`config.mk`:
```
export PLATFORM = asap7
export DESIGN_NAME = branch_ctrl
export DESIGN_NICKNAME = d
export VERILOG_FILES = /design/src/rtl/branch_ctrl_pkg.sv /design/src/rtl/branch_ctrl_upd_fifo.sv /design/src/rtl/branch_ctrl.sv
export SDC_FILE = /design/constraint.sdc
export NUM_CORES = 1
export LEC_CHECK = 0
export BUFFER_PORTS_ARGS = -buffer_cell BUFx2_ASAP7_75t_R
export CAP_MARGIN = 20
export CORE_MARGIN = 2
export CORE_UTILIZATION = 40
export CORNER = TC
export CTS_BUF_LIST = BUFx2_ASAP7_75t_R
export CTS_CLUSTER_SIZE = 8
export DETAILED_ROUTE_END_ITERATION = 7
export SETUP_SLACK_MARGIN = 50.0
export SLEW_MARGIN = 20
export SYNTH_ARGS = -nofsm -noshare
export SYNTH_HDL_FRONTEND = slang
export SYNTH_SLANG_ARGS = --single-unit
```
`constraint.sdc`:
```
# times in ps, capacitances in fF
create_clock -name clk -period 900 [get_ports clk]
set_clock_uncertainty 5 [all_clocks]
set_input_delay 45 -clock clk [delete_from_list [all_inputs] [get_ports clk]]
set_output_delay 45 -clock clk [all_outputs]
set_load 0.5 [all_outputs]
```
`src/rtl/branch_ctrl_pkg.sv`:
```
// branch_ctrl_pkg: shared constants and types for the branch-resolution
// controller and its predictor-update queue.
//   InstAddrBus   - instruction address width
//   ZeroWord      - all-zero address
//   True/False    - single-bit truth constants
//   bc_state_t    - flush FSM state encoding (BC_IDLE / BC_FLUSH)
//   upd_entry_t   - one predictor training record {pc, dest, taken}
package branch_ctrl_pkg;

  localparam int unsigned InstAddrBus = 32;
  localparam logic [InstAddrBus-1:0] ZeroWord = '0;
  localparam logic True  = 1'b1;
  localparam logic False = 1'b0;

  typedef enum logic {
    BC_IDLE  = 1'b0,
    BC_FLUSH = 1'b1
  } bc_state_t;

  typedef struct packed {
    logic [InstAddrBus-1:0] pc;
    logic [InstAddrBus-1:0] dest;
    logic                   taken;
  } upd_entry_t;

  localparam int unsigned UpdWidth = $bits(upd_entry_t);

endpackage

```
`src/rtl/branch_ctrl_upd_fifo.sv`:
```
// upd_fifo: generic synchronous FIFO.
//   clk, rst     - clock and synchronous active-high reset (empties the FIFO)
//   push, din    - write request and data
//   pop          - read request (head advances)
//   dout         - head entry (valid only while !empty)
//   full, empty  - occupancy flags
// A push while full is accepted when a pop happens in the same cycle.
module upd_fifo #(
  parameter int unsigned WIDTH = 65,
  parameter int unsigned DEPTH = 4
) (
  input  logic             clk,
  input  logic             rst,
  input  logic             push,
  input  logic             pop,
  input  logic [WIDTH-1:0] din,
  output logic [WIDTH-1:0] dout,
  output logic             full,
  output logic             empty
);

  localparam int unsigned AW = (DEPTH > 1) ? $clog2(DEPTH) : 1;

  logic [WIDTH-1:0] mem [DEPTH];
  logic [AW-1:0]    wr_ptr;
  logic [AW-1:0]    rd_ptr;
  logic [AW:0]      count;
  logic             do_push;
  logic             do_pop;

  always_comb begin
    full    = (count == (AW+1)'(DEPTH));
    empty   = (count == '0);
    do_pop  = pop && !empty;
    do_push = push && (!full || do_pop);
    dout    = mem[rd_ptr];
  end

  always_ff @(posedge clk) begin
    if (rst) begin
      wr_ptr <= '0;
      rd_ptr <= '0;
      count  <= '0;
    end else begin
      if (do_push) wr_ptr <= wr_ptr + 1'b1;
      if (do_pop)  rd_ptr <= rd_ptr + 1'b1;
      case ({do_push, do_pop})
        2'b10:   count <= count + 1'b1;
        2'b01:   count <= count - 1'b1;
        default: count <= count;
      endcase
    end
  end

  // Storage is not reset; the head is only meaningful while non-empty.
  always_ff @(posedge clk) begin
    if (do_push) mem[wr_ptr] <= din;
  end

endmodule

```
`src/rtl/branch_ctrl.sv`:
```
// branch_ctrl: resolves EX-stage control flow against the carried prediction,
// issues a timed flush plus redirect to IF on mispredict, queues predictor
// training writes and counts mispredictions.
//   clk, rst                      - clock, synchronous active-high reset
//   ex_valid/ex_pc/ex_is_jmp/...  - resolved EX instruction and its prediction
//   stall_req                     - combinational hold of EX (update queue full)
//   flush                         - squash IF/ID/EX for FLUSH_CYCLES cycles
//   redirect_valid/redirect_pc    - one-cycle fetch redirect
//   upd_valid/upd_pc/upd_dest/upd_taken, upd_ready - predictor update port
//   mispred_cnt                   - saturating mispredict counter
module branch_ctrl
  import branch_ctrl_pkg::*;
#(
  parameter int unsigned QDEPTH       = 4,
  parameter int unsigned FLUSH_CYCLES = 2
) (
  input  logic                   clk,
  input  logic                   rst,
  input  logic                   ex_valid,
  input  logic [InstAddrBus-1:0] ex_pc,
  input  logic                   ex_is_jmp,
  input  logic                   ex_taken,
  input  logic [InstAddrBus-1:0] ex_dest,
  input  logic                   ex_pred_taken,
  input  logic [InstAddrBus-1:0] ex_pred_dest,
  output logic                   stall_req,
  output logic                   flush,
  output logic                   redirect_valid,
  output logic [InstAddrBus-1:0] redirect_pc,
  output logic                   upd_valid,
  output logic [InstAddrBus-1:0] upd_pc,
  output logic [InstAddrBus-1:0] upd_dest,
  output logic                   upd_taken,
  input  logic                   upd_ready,
  output logic [31:0]            mispred_cnt
);

  localparam int unsigned CW = (FLUSH_CYCLES > 1) ? $clog2(FLUSH_CYCLES) : 1;

  bc_state_t              state;
  logic [CW-1:0]          flush_cnt;
  logic                   live;
  logic                   mispredict;
  logic                   accept_mis;
  logic [InstAddrBus-1:0] target;
  logic                   q_push;
  logic                   q_pop;
  logic                   q_full;
  logic                   q_empty;
  upd_entry_t             q_din;
  upd_entry_t             q_head;

  always_comb begin
    live       = ex_valid && !flush;
    stall_req  = ex_valid && ex_is_jmp && !flush && q_full && !upd_ready;
    mispredict = ex_is_jmp ? ((ex_taken != ex_pred_taken) ||
                              (ex_taken && (ex_pred_dest != ex_dest)))
                           : ex_pred_taken;
    accept_mis = live && !stall_req && mispredict;
    target     = (ex_is_jmp && ex_taken) ? ex_dest : ex_pc + 32'd4;
    q_push     = live && ex_is_jmp && !stall_req;
    q_din      = '{pc: ex_pc, dest: ex_dest, taken: ex_taken};
    upd_valid  = !q_empty;
    q_pop      = upd_valid && upd_ready;
    // Present zeros while empty so the port is clean even though storage is unreset.
    upd_pc     = upd_valid ? q_head.pc    : ZeroWord;
    upd_dest   = upd_valid ? q_head.dest  : ZeroWord;
    upd_taken  = upd_valid ? q_head.taken : False;
  end

  upd_fifo #(
    .WIDTH (UpdWidth),
    .DEPTH (QDEPTH)
  ) u_upd_fifo (
    .clk   (clk),
    .rst   (rst),
    .push  (q_push),
    .pop   (q_pop),
    .din   (q_din),
    .dout  (q_head),
    .full  (q_full),
    .empty (q_empty)
  );

  always_ff @(posedge clk) begin
    if (rst) begin
      state          <= BC_IDLE;
      flush_cnt      <= '0;
      flush          <= False;
      redirect_valid <= False;
      redirect_pc    <= ZeroWord;
      mispred_cnt    <= '0;
    end else begin
      case (state)
        BC_IDLE: begin
          if (accept_mis) begin
            state          <= BC_FLUSH;
            flush_cnt      <= CW'(FLUSH_CYCLES - 1);
            flush          <= True;
            redirect_valid <= True;
            redirect_pc    <= target;
            if (mispred_cnt != '1) mispred_cnt <= mispred_cnt + 32'd1;
          end
        end
        BC_FLUSH: begin
          redirect_valid <= False;
          if (flush_cnt == '0) begin
            state <= BC_IDLE;
            flush <= False;
          end else begin
            flush_cnt <= flush_cnt - 1'b1;
          end
        end
        default: begin
          state <= BC_IDLE;
          flush <= False;
        end
      endcase
    end
  end

endmodule

```
==> results of run 1 <==
-- sequential cells by signal, indices dropped and copies added (netlist names), named ones only --
| register | flops |
|---|---|
| redirect_valid | 1 |
| u_upd_fifo.wr_ptr | 2 |
| state | 1 |
| flush | 1 |
| mispred_cnt | 32 |
| u_upd_fifo.mem | 260 |
| u_upd_fifo.rd_ptr | 2 |
| redirect_pc | 32 |
| u_upd_fifo.count | 3 |
-- per-layer routing --
layer  part of all wire  routed length [um]  vias up
M1                    -                   -     7488
M2                 0.39                2676    10350
M3                 0.45                3129     1114
M4                 0.12                 817      220
M5                0.038                 263        2
M6                    0                   0        0
M7                    0                   0        -
-- cells in the mapped netlist --
cell / count
INVx1: 218
NOR2x1: 276
OR5x1: 4
OA211x2: 170
OA221x2: 1
OAI21x1: 15
NOR3x2: 1
OR4x1: 24
XOR2x2: 25
OR3x1: 22
AND4x1: 14
AND5x1: 5
OR2x2: 10
AO22x1: 4
AND3x1: 40
XNOR2x2: 24
OA21x2: 89
OAI22x1: 4
AND2x2: 20
AO221x1: 1
AOI221x1: 2
OR4x2: 1
BUFx2: 147
AO21x1: 283
BUFx3: 1
AOI21x1: 12
AOI211x1: 18
AO32x1: 8
NAND2x1: 159
OR3x2: 2
DFFHQNx1: 336
-- cell type report --
class,instances,area (um2)
Multi-Input combinational cell,1234,122.3
Tap cell,180,5.249
Timing Repair Buffer,588,46.17
Inverter,218,9.564
Clock inverter,10,0.5832
Clock buffer,99,7.217
Fill cell,3096,305.3
Sequential cell,336,98.02
-- final timing paths --
path | startpoint | to | cells after the start
min reg2reg | redirect_pc[6] | redirect_pc[6] | 1
max | flop | upd_pc[17] | 6
min | ex_pc[17] | u_upd_fifo.mem[0][50] | 5
max reg2reg | u_upd_fifo.count[2] | u_upd_fifo.mem[1][38] | 10
-- layout by cell type (no fill, tap or decap), drive strengths merged, types with 40 or more instances in the layout --
master	n
BUF	687
DFFHQN	336
AO21	283
NOR2	276
INV	228
OA211	170
NAND2	159
OA21	89
AND3	40
-- per-stage QoR --
step / area [um2] / util
2_1_floorplan: 240.6 / -
3_3_place_gp: 253.8 / 0.4269
3_5_place_dp: 255.1 / 0.4291
4_1_cts: 283.5 / 0.4769
5_1_grt: 289.1 / 0.4864
6_report: 289.1 / 0.4864
-- timing repair --
| item | CTS | global route |
|---|---|---|
| endpoints found under the hold margin | 305 | 126 |
| hold buffers | 283 | 47 |
| setup endpoints to repair | 0 | 0 |
-- power groups by stage --
stage,Combinational [mW],Clock [mW],Sequential (mW)
4_1_cts,0.413,0.280,0.705
2_1_floorplan,0.309,0,0.717
3_3_place_gp,0.363,0,0.723
6_report,0.418,0.276,0.705
5_1_grt,0.441,0.297,0.712
3_5_place_dp,0.367,0,0.724
-- tightest hold or removal path, stage by stage --
cell and delay (ps):
BUFx2 15, BUFx2 17, BUFx2 23, BUFx2 25, AO21x1 21
-- kinds of logic (layout without fill, tap and decap cells) --
group	after synthesis	after routing	share of synthesized area
AO/OA/AOI/OAI	607	607	0.2610
AND/OR/NAND/NOR	578	578	0.2146
buffers and inverters	366	915	0.08453
flip-flops	336	336	0.4072
XOR/XNOR	49	49	0.03266
==> results.sh, run 1 <==
export IMPL_setup_slack_ps=273.7
export IMPL_holdCritPathClass="input port to flop"
export IMPL_rsz0062_at_grt="no"
export IMPL_p_total_mw=1.399
export IMPL_r2r_slack_ps=397
export IMPL_clk_latency_ps=114
export IMPL_p_comb_frac=0.299
export IMPL_switching_share=0.2937
export IMPL_slew_violations=0
export IMPL_core_area_um2=594.4
export IMPL_io_buffers=235
export IMPL_max_cap_violations=0
export IMPL_cts_buffer_depth=3
export IMPL_cts_tree="done"
export IMPL_globalplace_congestion=0.5765
export IMPL_max_freq_mhz=1597
export IMPL_hold_ws_ps=14.03
export IMPL_root_buffer="BUFx2"
export IMPL_post_route_period_util=0.6959
export IMPL_grt_pass1_wl_um=10080
export IMPL_syn_avg_cell_area_um2=0.1243
export IMPL_maxSlewHeadroom=0.1660
export IMPL_io_pins=236
export IMPL_grt_busiest_layer="M2"
export IMPL_arrival_ps=576
export IMPL_post_drt_wl_per_cell_um=2.585
export IMPL_use_m4=0.03912
export IMPL_ys_types=31
export IMPL_wirelength_um=6888
export IMPL_synth_nets=2039
export IMPL_outcome="complete, no violations"
export IMPL_ys_top_cells_by_area="DFFHQNx1 41%, AO21x1 10%, NOR2x1 10%"
export IMPL_power_leakage_nw=252.5
export IMPL_firstDrtPassIters=4
export IMPL_synth_top_area_cell="DFFHQNx1"
export IMPL_cp_cell_sequence="BUFx10, BUFx24, BUFx24, OA211x2, OA21x2, BUFx2"
export IMPL_synth_area_um2=240.6
export IMPL_cp_common_cell="BUFx24"
export IMPL_areaGrowthSynthToFinish_pct=20.15
export IMPL_initial_core_util=0.4048
export IMPL_crit_family="buffers and inverters"
export IMPL_first_iter_violations=431
export IMPL_tightest_slew_ps=266.9
export IMPL_crit_slowest_cell="DFFHQNx3"
export IMPL_use_m2=0.2253
export IMPL_synth_top_cell_area_share=0.4072
export IMPL_power_density_nw_per_um2=4838
export IMPL_grt_use_total=0.09762
export IMPL_drive_above_1_share=0.4201
export IMPL_dp_cells=2221
export IMPL_seqPwrFrac=0.504
export IMPL_path_class="flop to primary output"
export IMPL_ant_nets=0
export IMPL_setup_tns_ps=0
export IMPL_p_clk_frac=0.197
export IMPL_cp_start_kind="flop"
export IMPL_clk_pin_slew_worst_paths_ps=25
export IMPL_route_vias_total=19170
export IMPL_via_per_inst=7.194
export IMPL_n_antenna_cell=0
export IMPL_m3_usage=0.1861
export IMPL_first_global_vias=17220
export IMPL_hold_viol=0
export IMPL_syn_instance_count=1936
export IMPL_synth_seq_area_share=0.4072
export IMPL_end_kind="primary output"
export IMPL_ys_warn_count=1
export IMPL_cell_internal_pwr_mw=0.9877
export IMPL_critical_path_max_stage_delay_ps=102
export IMPL_critPathRequiredTime_ps=850
export IMPL_instances_no_fill=2665
export IMPL_drc=0
export IMPL_post_route_min_period_ps=626.3
export IMPL_die_area_um2=813.7
export IMPL_final_nets=2542
export IMPL_die_h_um=28.53
export IMPL_place_ws_ps=423.3
export IMPL_critPathMaxFanout=100
export IMPL_grt_max_degree=132
export IMPL_clock_sinks=336
export IMPL_ctsHtreeMaxLevel=2
export IMPL_ir_drop_uv=1180
export IMPL_postCtsSetupBuffers=0
export IMPL_die_w_um=28.53
export IMPL_critPathBufInv=4
export IMPL_ys_ff_latch=336
export IMPL_overflow=0
export IMPL_cts_buffers_inserted=61
export IMPL_switching_power_mw=0.4109
export IMPL_row_count=90
export IMPL_dp_hpwl_um=4394
export IMPL_setup_violations=0
export IMPL_cts_resized=0
(Power assumes the default switching activity.)
==> inputs of run 2 (changes only) <==
--- a/config.mk
+++ b/config.mk
@@ -5,6 +5,7 @@
 export SDC_FILE = /design/constraint.sdc
 export NUM_CORES = 1
 export LEC_CHECK = 0
+export ABC_AREA = 1
 export BUFFER_PORTS_ARGS = -buffer_cell BUFx2_ASAP7_75t_R
 export CAP_MARGIN = 20
 export CORE_MARGIN = 2
==> constraint.sdc (replaced) <==
# times in ps, capacitances in fF
create_clock -name clk -period 600 [get_ports clk]
set_clock_uncertainty 5 [all_clocks]
set_input_delay 30 -clock clk [delete_from_list [all_inputs] [get_ports clk]]
set_output_delay 30 -clock clk [all_outputs]
set_load 0.5 [all_outputs]
==> results.sh, run 2 <==
export IMPL_outcome="complete, no violations"
export IMPL_drc=0
export IMPL_cts_buffer_depth=3
export IMPL_ys_types=32
export IMPL_path_depth=6
export IMPL_clock_sinks=336
export IMPL_first_global_vias=18370
export IMPL_hold_viol=0
export IMPL_ys_top_cells_by_area="DFFHQNx1 38%, AO21x1 18%, NOR2x1 12%"
export IMPL_critPathBufInv=3
export IMPL_final_nets=2673
export IMPL_wl_m2_um=2781
export IMPL_ctsHtreeMaxLevel=2
export IMPL_route_vias_total=20260
export IMPL_ant_nets=0
export IMPL_m3WireLength_um=3528
export IMPL_power_leakage_nw=257.2
export IMPL_cp_common_cell="AO21x1"
export IMPL_slew_violations=0
export IMPL_core_area_um2=634.6
export IMPL_arrival_ps=440
export IMPL_globalplace_congestion=0.5851
export IMPL_grt_pass1_wl_um=10830
export IMPL_m3_usage=0.2018
export IMPL_ir_drop_uv=2177
export IMPL_ys_warn_count=1
export IMPL_cp_cell_sequence="INVx2, BUFx3, AO21x1, AO21x1, AOI21x1, BUFx2"
export IMPL_grt_max_degree=67
export IMPL_post_route_period_util=0.7917
export IMPL_n_antenna_cell=0
export IMPL_critPathRequiredTime_ps=565
export IMPL_r2r_start="u_upd_fifo.count[0]"
export IMPL_synth_most_common_cell="AO21x1"
export IMPL_drive_above_1_share=0.3338
export IMPL_max_freq_mhz=2105
export IMPL_critical_path_max_stage_delay_ps=99
export IMPL_synth_area_um2=256.9
export IMPL_layout_commonest_cell="BUFx2"
export IMPL_cts_tree="done"
export IMPL_synthArstFlopShare=0
export IMPL_critical_path_endpoint="upd_dest[19]"
export IMPL_setup_tns_ps=0
export IMPL_grt_use_total=0.09961
export IMPL_synth_nets=2135
export IMPL_reg_largest_list="u_upd_fifo.mem (260), mispred_cnt (32), redirect_pc (32)"
export IMPL_reg2reg_to="u_upd_fifo.mem[2][28]"
export IMPL_use_m4=0.03442
export IMPL_postCtsSetupBuffers=0
export IMPL_grt_busiest_layer="M2"
export IMPL_synth_main_ff_cell="DFFHQNx1"
export IMPL_regMostFlops="u_upd_fifo.mem"
export IMPL_die_area_um2=860.9
export IMPL_synth_top_area_cell="DFFHQNx1"
export IMPL_mostFrequentLayoutCells="693 x BUFx2, 542 x AO21x1, 339 x NOR2x1"
export IMPL_end_kind="primary output"
export IMPL_cts_buffers_inserted=60
export IMPL_row_count=93
export IMPL_rsz0062_at_grt="no"
export IMPL_syn_avg_cell_area_um2=0.1264
export IMPL_use_m2=0.2233
export IMPL_wl_m4_um=776
export IMPL_final_util=0.4838
export IMPL_die_h_um=29.34
export IMPL_synth_seq_area_share=0.3814
export IMPL_io_pins=236
export IMPL_die_w_um=29.34
export IMPL_power_density_nw_per_um2=7297
export IMPL_setup_violations=0
export IMPL_firstDrtPassIters=4
export IMPL_num_fill_cells=3318
export IMPL_ff2ff_path_depth=8
export IMPL_io_buffers=235
export IMPL_areaGrowthSynthToFinish_pct=19.51
export IMPL_max_cap_violations=0
export IMPL_first_iter_violations=354
export IMPL_maxSlewHeadroom=0.2342
export IMPL_path_class="flop to primary output"
export IMPL_r2r_slack_ps=167
export IMPL_dp_hpwl_um=4788
export IMPL_post_drt_wl_per_cell_um=2.589
export IMPL_cts_resized=0
export IMPL_post_route_min_period_ps=475.0
export IMPL_critPathMaxFanout=52
export IMPL_clk_latency_ps=114
export IMPL_holdCritPathClass="input port to flop"
export IMPL_ys_ff_latch=336
export IMPL_tightest_slew_ps=245.1
export IMPL_clk_pin_slew_worst_paths_ps=26
export IMPL_initial_core_util=0.4048
export IMPL_syn_instance_count=2032
export IMPL_cp_start_kind="flop"
export IMPL_synth_top_cell_area_share=0.3814
export IMPL_root_buffer="BUFx2"
export IMPL_wirelength_um=7365
export IMPL_largest_reg_flops=260
export IMPL_synth_common_cells="542 x AO21x1, 339 x NOR2x1, 336 x DFFHQNx1"
export IMPL_overflow=0
export IMPL_ctsHoldBuffers=344
export IMPL_crit_family="buffers and inverters"
export IMPL_crit_slowest_cell="INVx2"
export IMPL_via_per_inst=7.121
-- run 2: cell type report --
class                   count  area, um2  share of cell area
clock buffers              97      7.071             0.02303
well taps                 233      6.794             0.02213
multi-input cells        1424      142.0              0.4625
inverters                 117      5.220             0.01700
repair buffers            631      47.50              0.1547
flip-flops and latches    336      98.02              0.3193
clock inverters             7     0.4082            0.001330
-- run 2: tightest hold or removal path, cell delays in order --
cell    delay, ps
BUFx2          15
BUFx2          17
BUFx2          17
BUFx2          23
BUFx2          25
AO21x1         22
-- run 2: how the worst min path moves through the flow --
stage                          from               endpoint  slack, ps  cells past startpoint
floorplan                 ex_pc[31]  u_upd_fifo.mem[3][64]         33                      1
global placement    mispred_cnt[31]        mispred_cnt[31]         49                      1
detailed placement   redirect_pc[9]         redirect_pc[9]         49                      1
CTS                       ex_pc[29]  u_upd_fifo.mem[1][62]        0.1                      6
global route              ex_pc[26]  u_upd_fifo.mem[2][59]        0.2                      6
finish                    ex_pc[11]  u_upd_fifo.mem[0][44]         15                      6
-- run 2: kinds of logic after synthesis --
logic type,after synthesis,synth area share
xor+xnor,81,0.05057
compound gates,741,0.2754
flops,336,0.3814
simple gates,602,0.2267
buf+inv,272,0.06589
-- run 2: where the power goes --
| part | leakage [nW] | switching (mW) | internal (mW) |
|---|---|---|---|
| registers | 75.3 | 0.107 | 0.931 |
| clock network | 6.97 | 0.245 | 0.161 |
| logic | 175 | 0.374 | 0.422 |
-- run 2: per-layer routing --
metal  share of wire  vias up
M5             0.038        0
M3              0.48     1172
M7                 0        -
M2              0.38    11020
M4              0.11      225
M1                 -     7842
M6                 0        0
-- run 2: per-stage QoR --
step / std cells / area, um2 / power [mW] / setup slack (ps) / hold WS (ps)
after CTS: 2826 / 305.1 / 2.241 / 118.9 / 0.1099
after global routing: 2845 / 307.0 / 2.323 / 94.04 / 0.2056
after global placement: 2378 / 272.6 / 1.783 / 166.6 / 48.89
final: 2845 / 307.0 / 2.240 / 125.0 / 14.85
after detailed placement: 2378 / 272.6 / 1.787 / 161.4 / 49.11
after floorplan: 2032 / 256.9 / 1.630 / 250.9 / 33.20
==> inputs of run 3 (changes only) <==
==> constraint.sdc (replaced) <==
# times in ps, capacitances in fF
create_clock -name clk -period 470 [get_ports clk]
set_clock_uncertainty 5 [all_clocks]
set_input_delay 23.5 -clock clk [delete_from_list [all_inputs] [get_ports clk]]
set_output_delay 23.5 -clock clk [all_outputs]
set_load 0.5 [all_outputs]
==> results.sh, run 3 (synthesis gave the netlist of run 2 again) <==
export IMPL_cts_buffer_depth=3
export IMPL_critPathMaxFanout=41
export IMPL_end_kind="primary output"
export IMPL_p_clk_frac=0.175
export IMPL_wl_m2_um=2814
export IMPL_drc=0
export IMPL_max_cap_violations=0
export IMPL_row_count=93
export IMPL_r2r_slack_ps=64
export IMPL_crit_slowest_cell="DFFHQNx3"
export IMPL_grt_pass1_wl_um=10920
export IMPL_clock_sinks=336
export IMPL_max_freq_mhz=2397
export IMPL_outcome="complete, no violations"
export IMPL_wl_m4_um=846
export IMPL_layout_commonest_cell="BUFx2"
export IMPL_clk_latency_ps=114
export IMPL_cp_start_kind="flop"
export IMPL_maxSlewHeadroom=0.2661
export IMPL_globalplace_congestion=0.5686
export IMPL_die_w_um=29.34
export IMPL_ir_drop_uv=4662
export IMPL_rsz0062_at_grt="yes"
export IMPL_switching_power_mw=0.9507
export IMPL_min_from="upd_ready"
export IMPL_power_leakage_nw=270.7
export IMPL_areaGrowthSynthToFinish_pct=22.40
export IMPL_slew_violations=0
export IMPL_post_route_period_util=0.8878
export IMPL_post_drt_wl_per_cell_um=2.655
export IMPL_p_comb_frac=0.372
export IMPL_ctsHtreeMaxLevel=2
export IMPL_hold_ws_ps=13.55
export IMPL_place_ws_ps=67.21
export IMPL_hold_depth=7
export IMPL_n_antenna_cell=0
export IMPL_path_class="flop to primary output"
export IMPL_setup_tns_ps=0
export IMPL_critical_path_max_stage_delay_ps=88
export IMPL_root_buffer="BUFx2"
export IMPL_reg_largest_list="u_upd_fifo.mem (260), mispred_cnt (32), redirect_pc (32)"
export IMPL_mostFrequentLayoutCells="705 x BUFx2, 542 x AO21x1, 339 x NOR2x1"
export IMPL_m3WireLength_um=3750
export IMPL_hold_viol=0
export IMPL_grt_max_degree=131
export IMPL_cts_tree="done"
export IMPL_firstDrtPassIters=4
export IMPL_tightest_slew_ps=234.9
export IMPL_largest_reg_flops=260
export IMPL_hold_end="u_upd_fifo.wr_ptr[0]"
export IMPL_overflow=0
export IMPL_setup_slack_ps=52.75
export IMPL_r2r_start="u_upd_fifo.count[0]"
export IMPL_setup_violations=0
export IMPL_regMostFlops="u_upd_fifo.mem"
export IMPL_clk_pin_slew_worst_paths_ps=27
export IMPL_holdCritPathClass="input port to flop"
export IMPL_io_pins=236
export IMPL_io_buffers=235
export IMPL_reg2reg_to="mispred_cnt[12]"
export IMPL_cell_internal_pwr_mw=1.973
export IMPL_cp_cell_sequence="BUFx16f, BUFx16f, AO21x1, AO21x1, AOI21x1, BUFx2"
export IMPL_die_area_um2=860.9
export IMPL_initial_core_util=0.4048
export IMPL_post_route_min_period_ps=417.2
export IMPL_first_global_vias=18500
export IMPL_wirelength_um=7713
export IMPL_drive_above_1_share=0.3488
export IMPL_die_h_um=29.34
export IMPL_via_per_inst=7.145
export IMPL_power_density_nw_per_um2=9301
export IMPL_arrival_ps=389
export IMPL_first_iter_violations=381
export IMPL_core_area_um2=634.6
export IMPL_dp_hpwl_um=4671
export IMPL_route_vias_total=20760
export IMPL_critPathRequiredTime_ps=442
export IMPL_switching_share=0.3251
export IMPL_final_nets=2736
export IMPL_seqPwrFrac=0.453
export IMPL_ant_nets=0
export IMPL_cts_buffers_inserted=60
export IMPL_ff2ff_path_depth=12
export IMPL_grt_use_total=0.1007
export IMPL_p_total_mw=2.924
-- run 3: cell types whose count changed in the layout (fill, tap and decap cells not counted), sizes merged --
cell,previous run,this run
INV,124,129
BUF,728,783
-- run 3: how the worst max path moves through the flow --
stage | start | slack, ps | to | cells past startpoint
finish | flop | 53 | upd_pc[8] | 6
global route | flop | 24 | upd_pc[3] | 6
CTS | flop | 54 | upd_dest[28] | 6
detailed placement | mispred_cnt[0] | 67 | mispred_cnt[2] | 9
global placement | mispred_cnt[0] | 74 | mispred_cnt[15] | 9
floorplan | mispred_cnt[0] | 121 | mispred_cnt[10] | 9
-- run 3: repair_timing --
item	4_1_cts	5_1_grt
gates resized for setup	5	38
hold buffers	361	41
pin swaps	0	31
endpoints found under the hold margin	304	115
endpoints found under the setup margin	65	96
setup buffers	2	16
cloned	0	10
-- run 3: layout make-up --
| cell class | instances | area [um2] |
|---|---|---|
| clock inverter | 12 | 0.7144 |
| timing repair buffer | 694 | 55.20 |
| tap | 233 | 6.794 |
| multi-input combinational | 1424 | 142.0 |
| clock buffer | 89 | 6.488 |
| sequential | 336 | 98.02 |
| fill | 3323 | 320.1 |
| inverter | 117 | 5.234 |
-- run 3: worst max-delay path, delay by kind of cell (launching register included) --
family | cells | cell delay [ps]
buffers and inverters | 3 | 84
AO/OA/AOI/OAI | 3 | 74
flip-flops | 1 | 88
-- run 3: metal layers --
layer,up-vias,share of wire,global-route usage
M7,-,0,0
M6,0,0,0
M5,4,0.039,0.02548
M4,245,0.11,0.03424
M3,1292,0.49,0.2058
M2,11250,0.36,0.2234
M1,7965,-,-
-- run 3: metrics by stage --
stage	instance area [um2]	utilization	instances
floorplan	256.9	-	2032
global placement	272.5	0.4294	2373
detailed placement	272.5	0.4294	2373
CTS	306.4	0.4828	2837
global route	314.4	0.4955	2905
finish	314.4	0.4955	2905
-- run 3: power by group through the flow --
stage               clock network [mW]  registers, mW  logic (mW)
finish                           0.512           1.32        1.09
global placement                     0           1.36       0.912
CTS                              0.516           1.32        1.02
global route                     0.550           1.34        1.14
detailed placement                   0           1.36       0.916
floorplan                            0           1.35       0.733
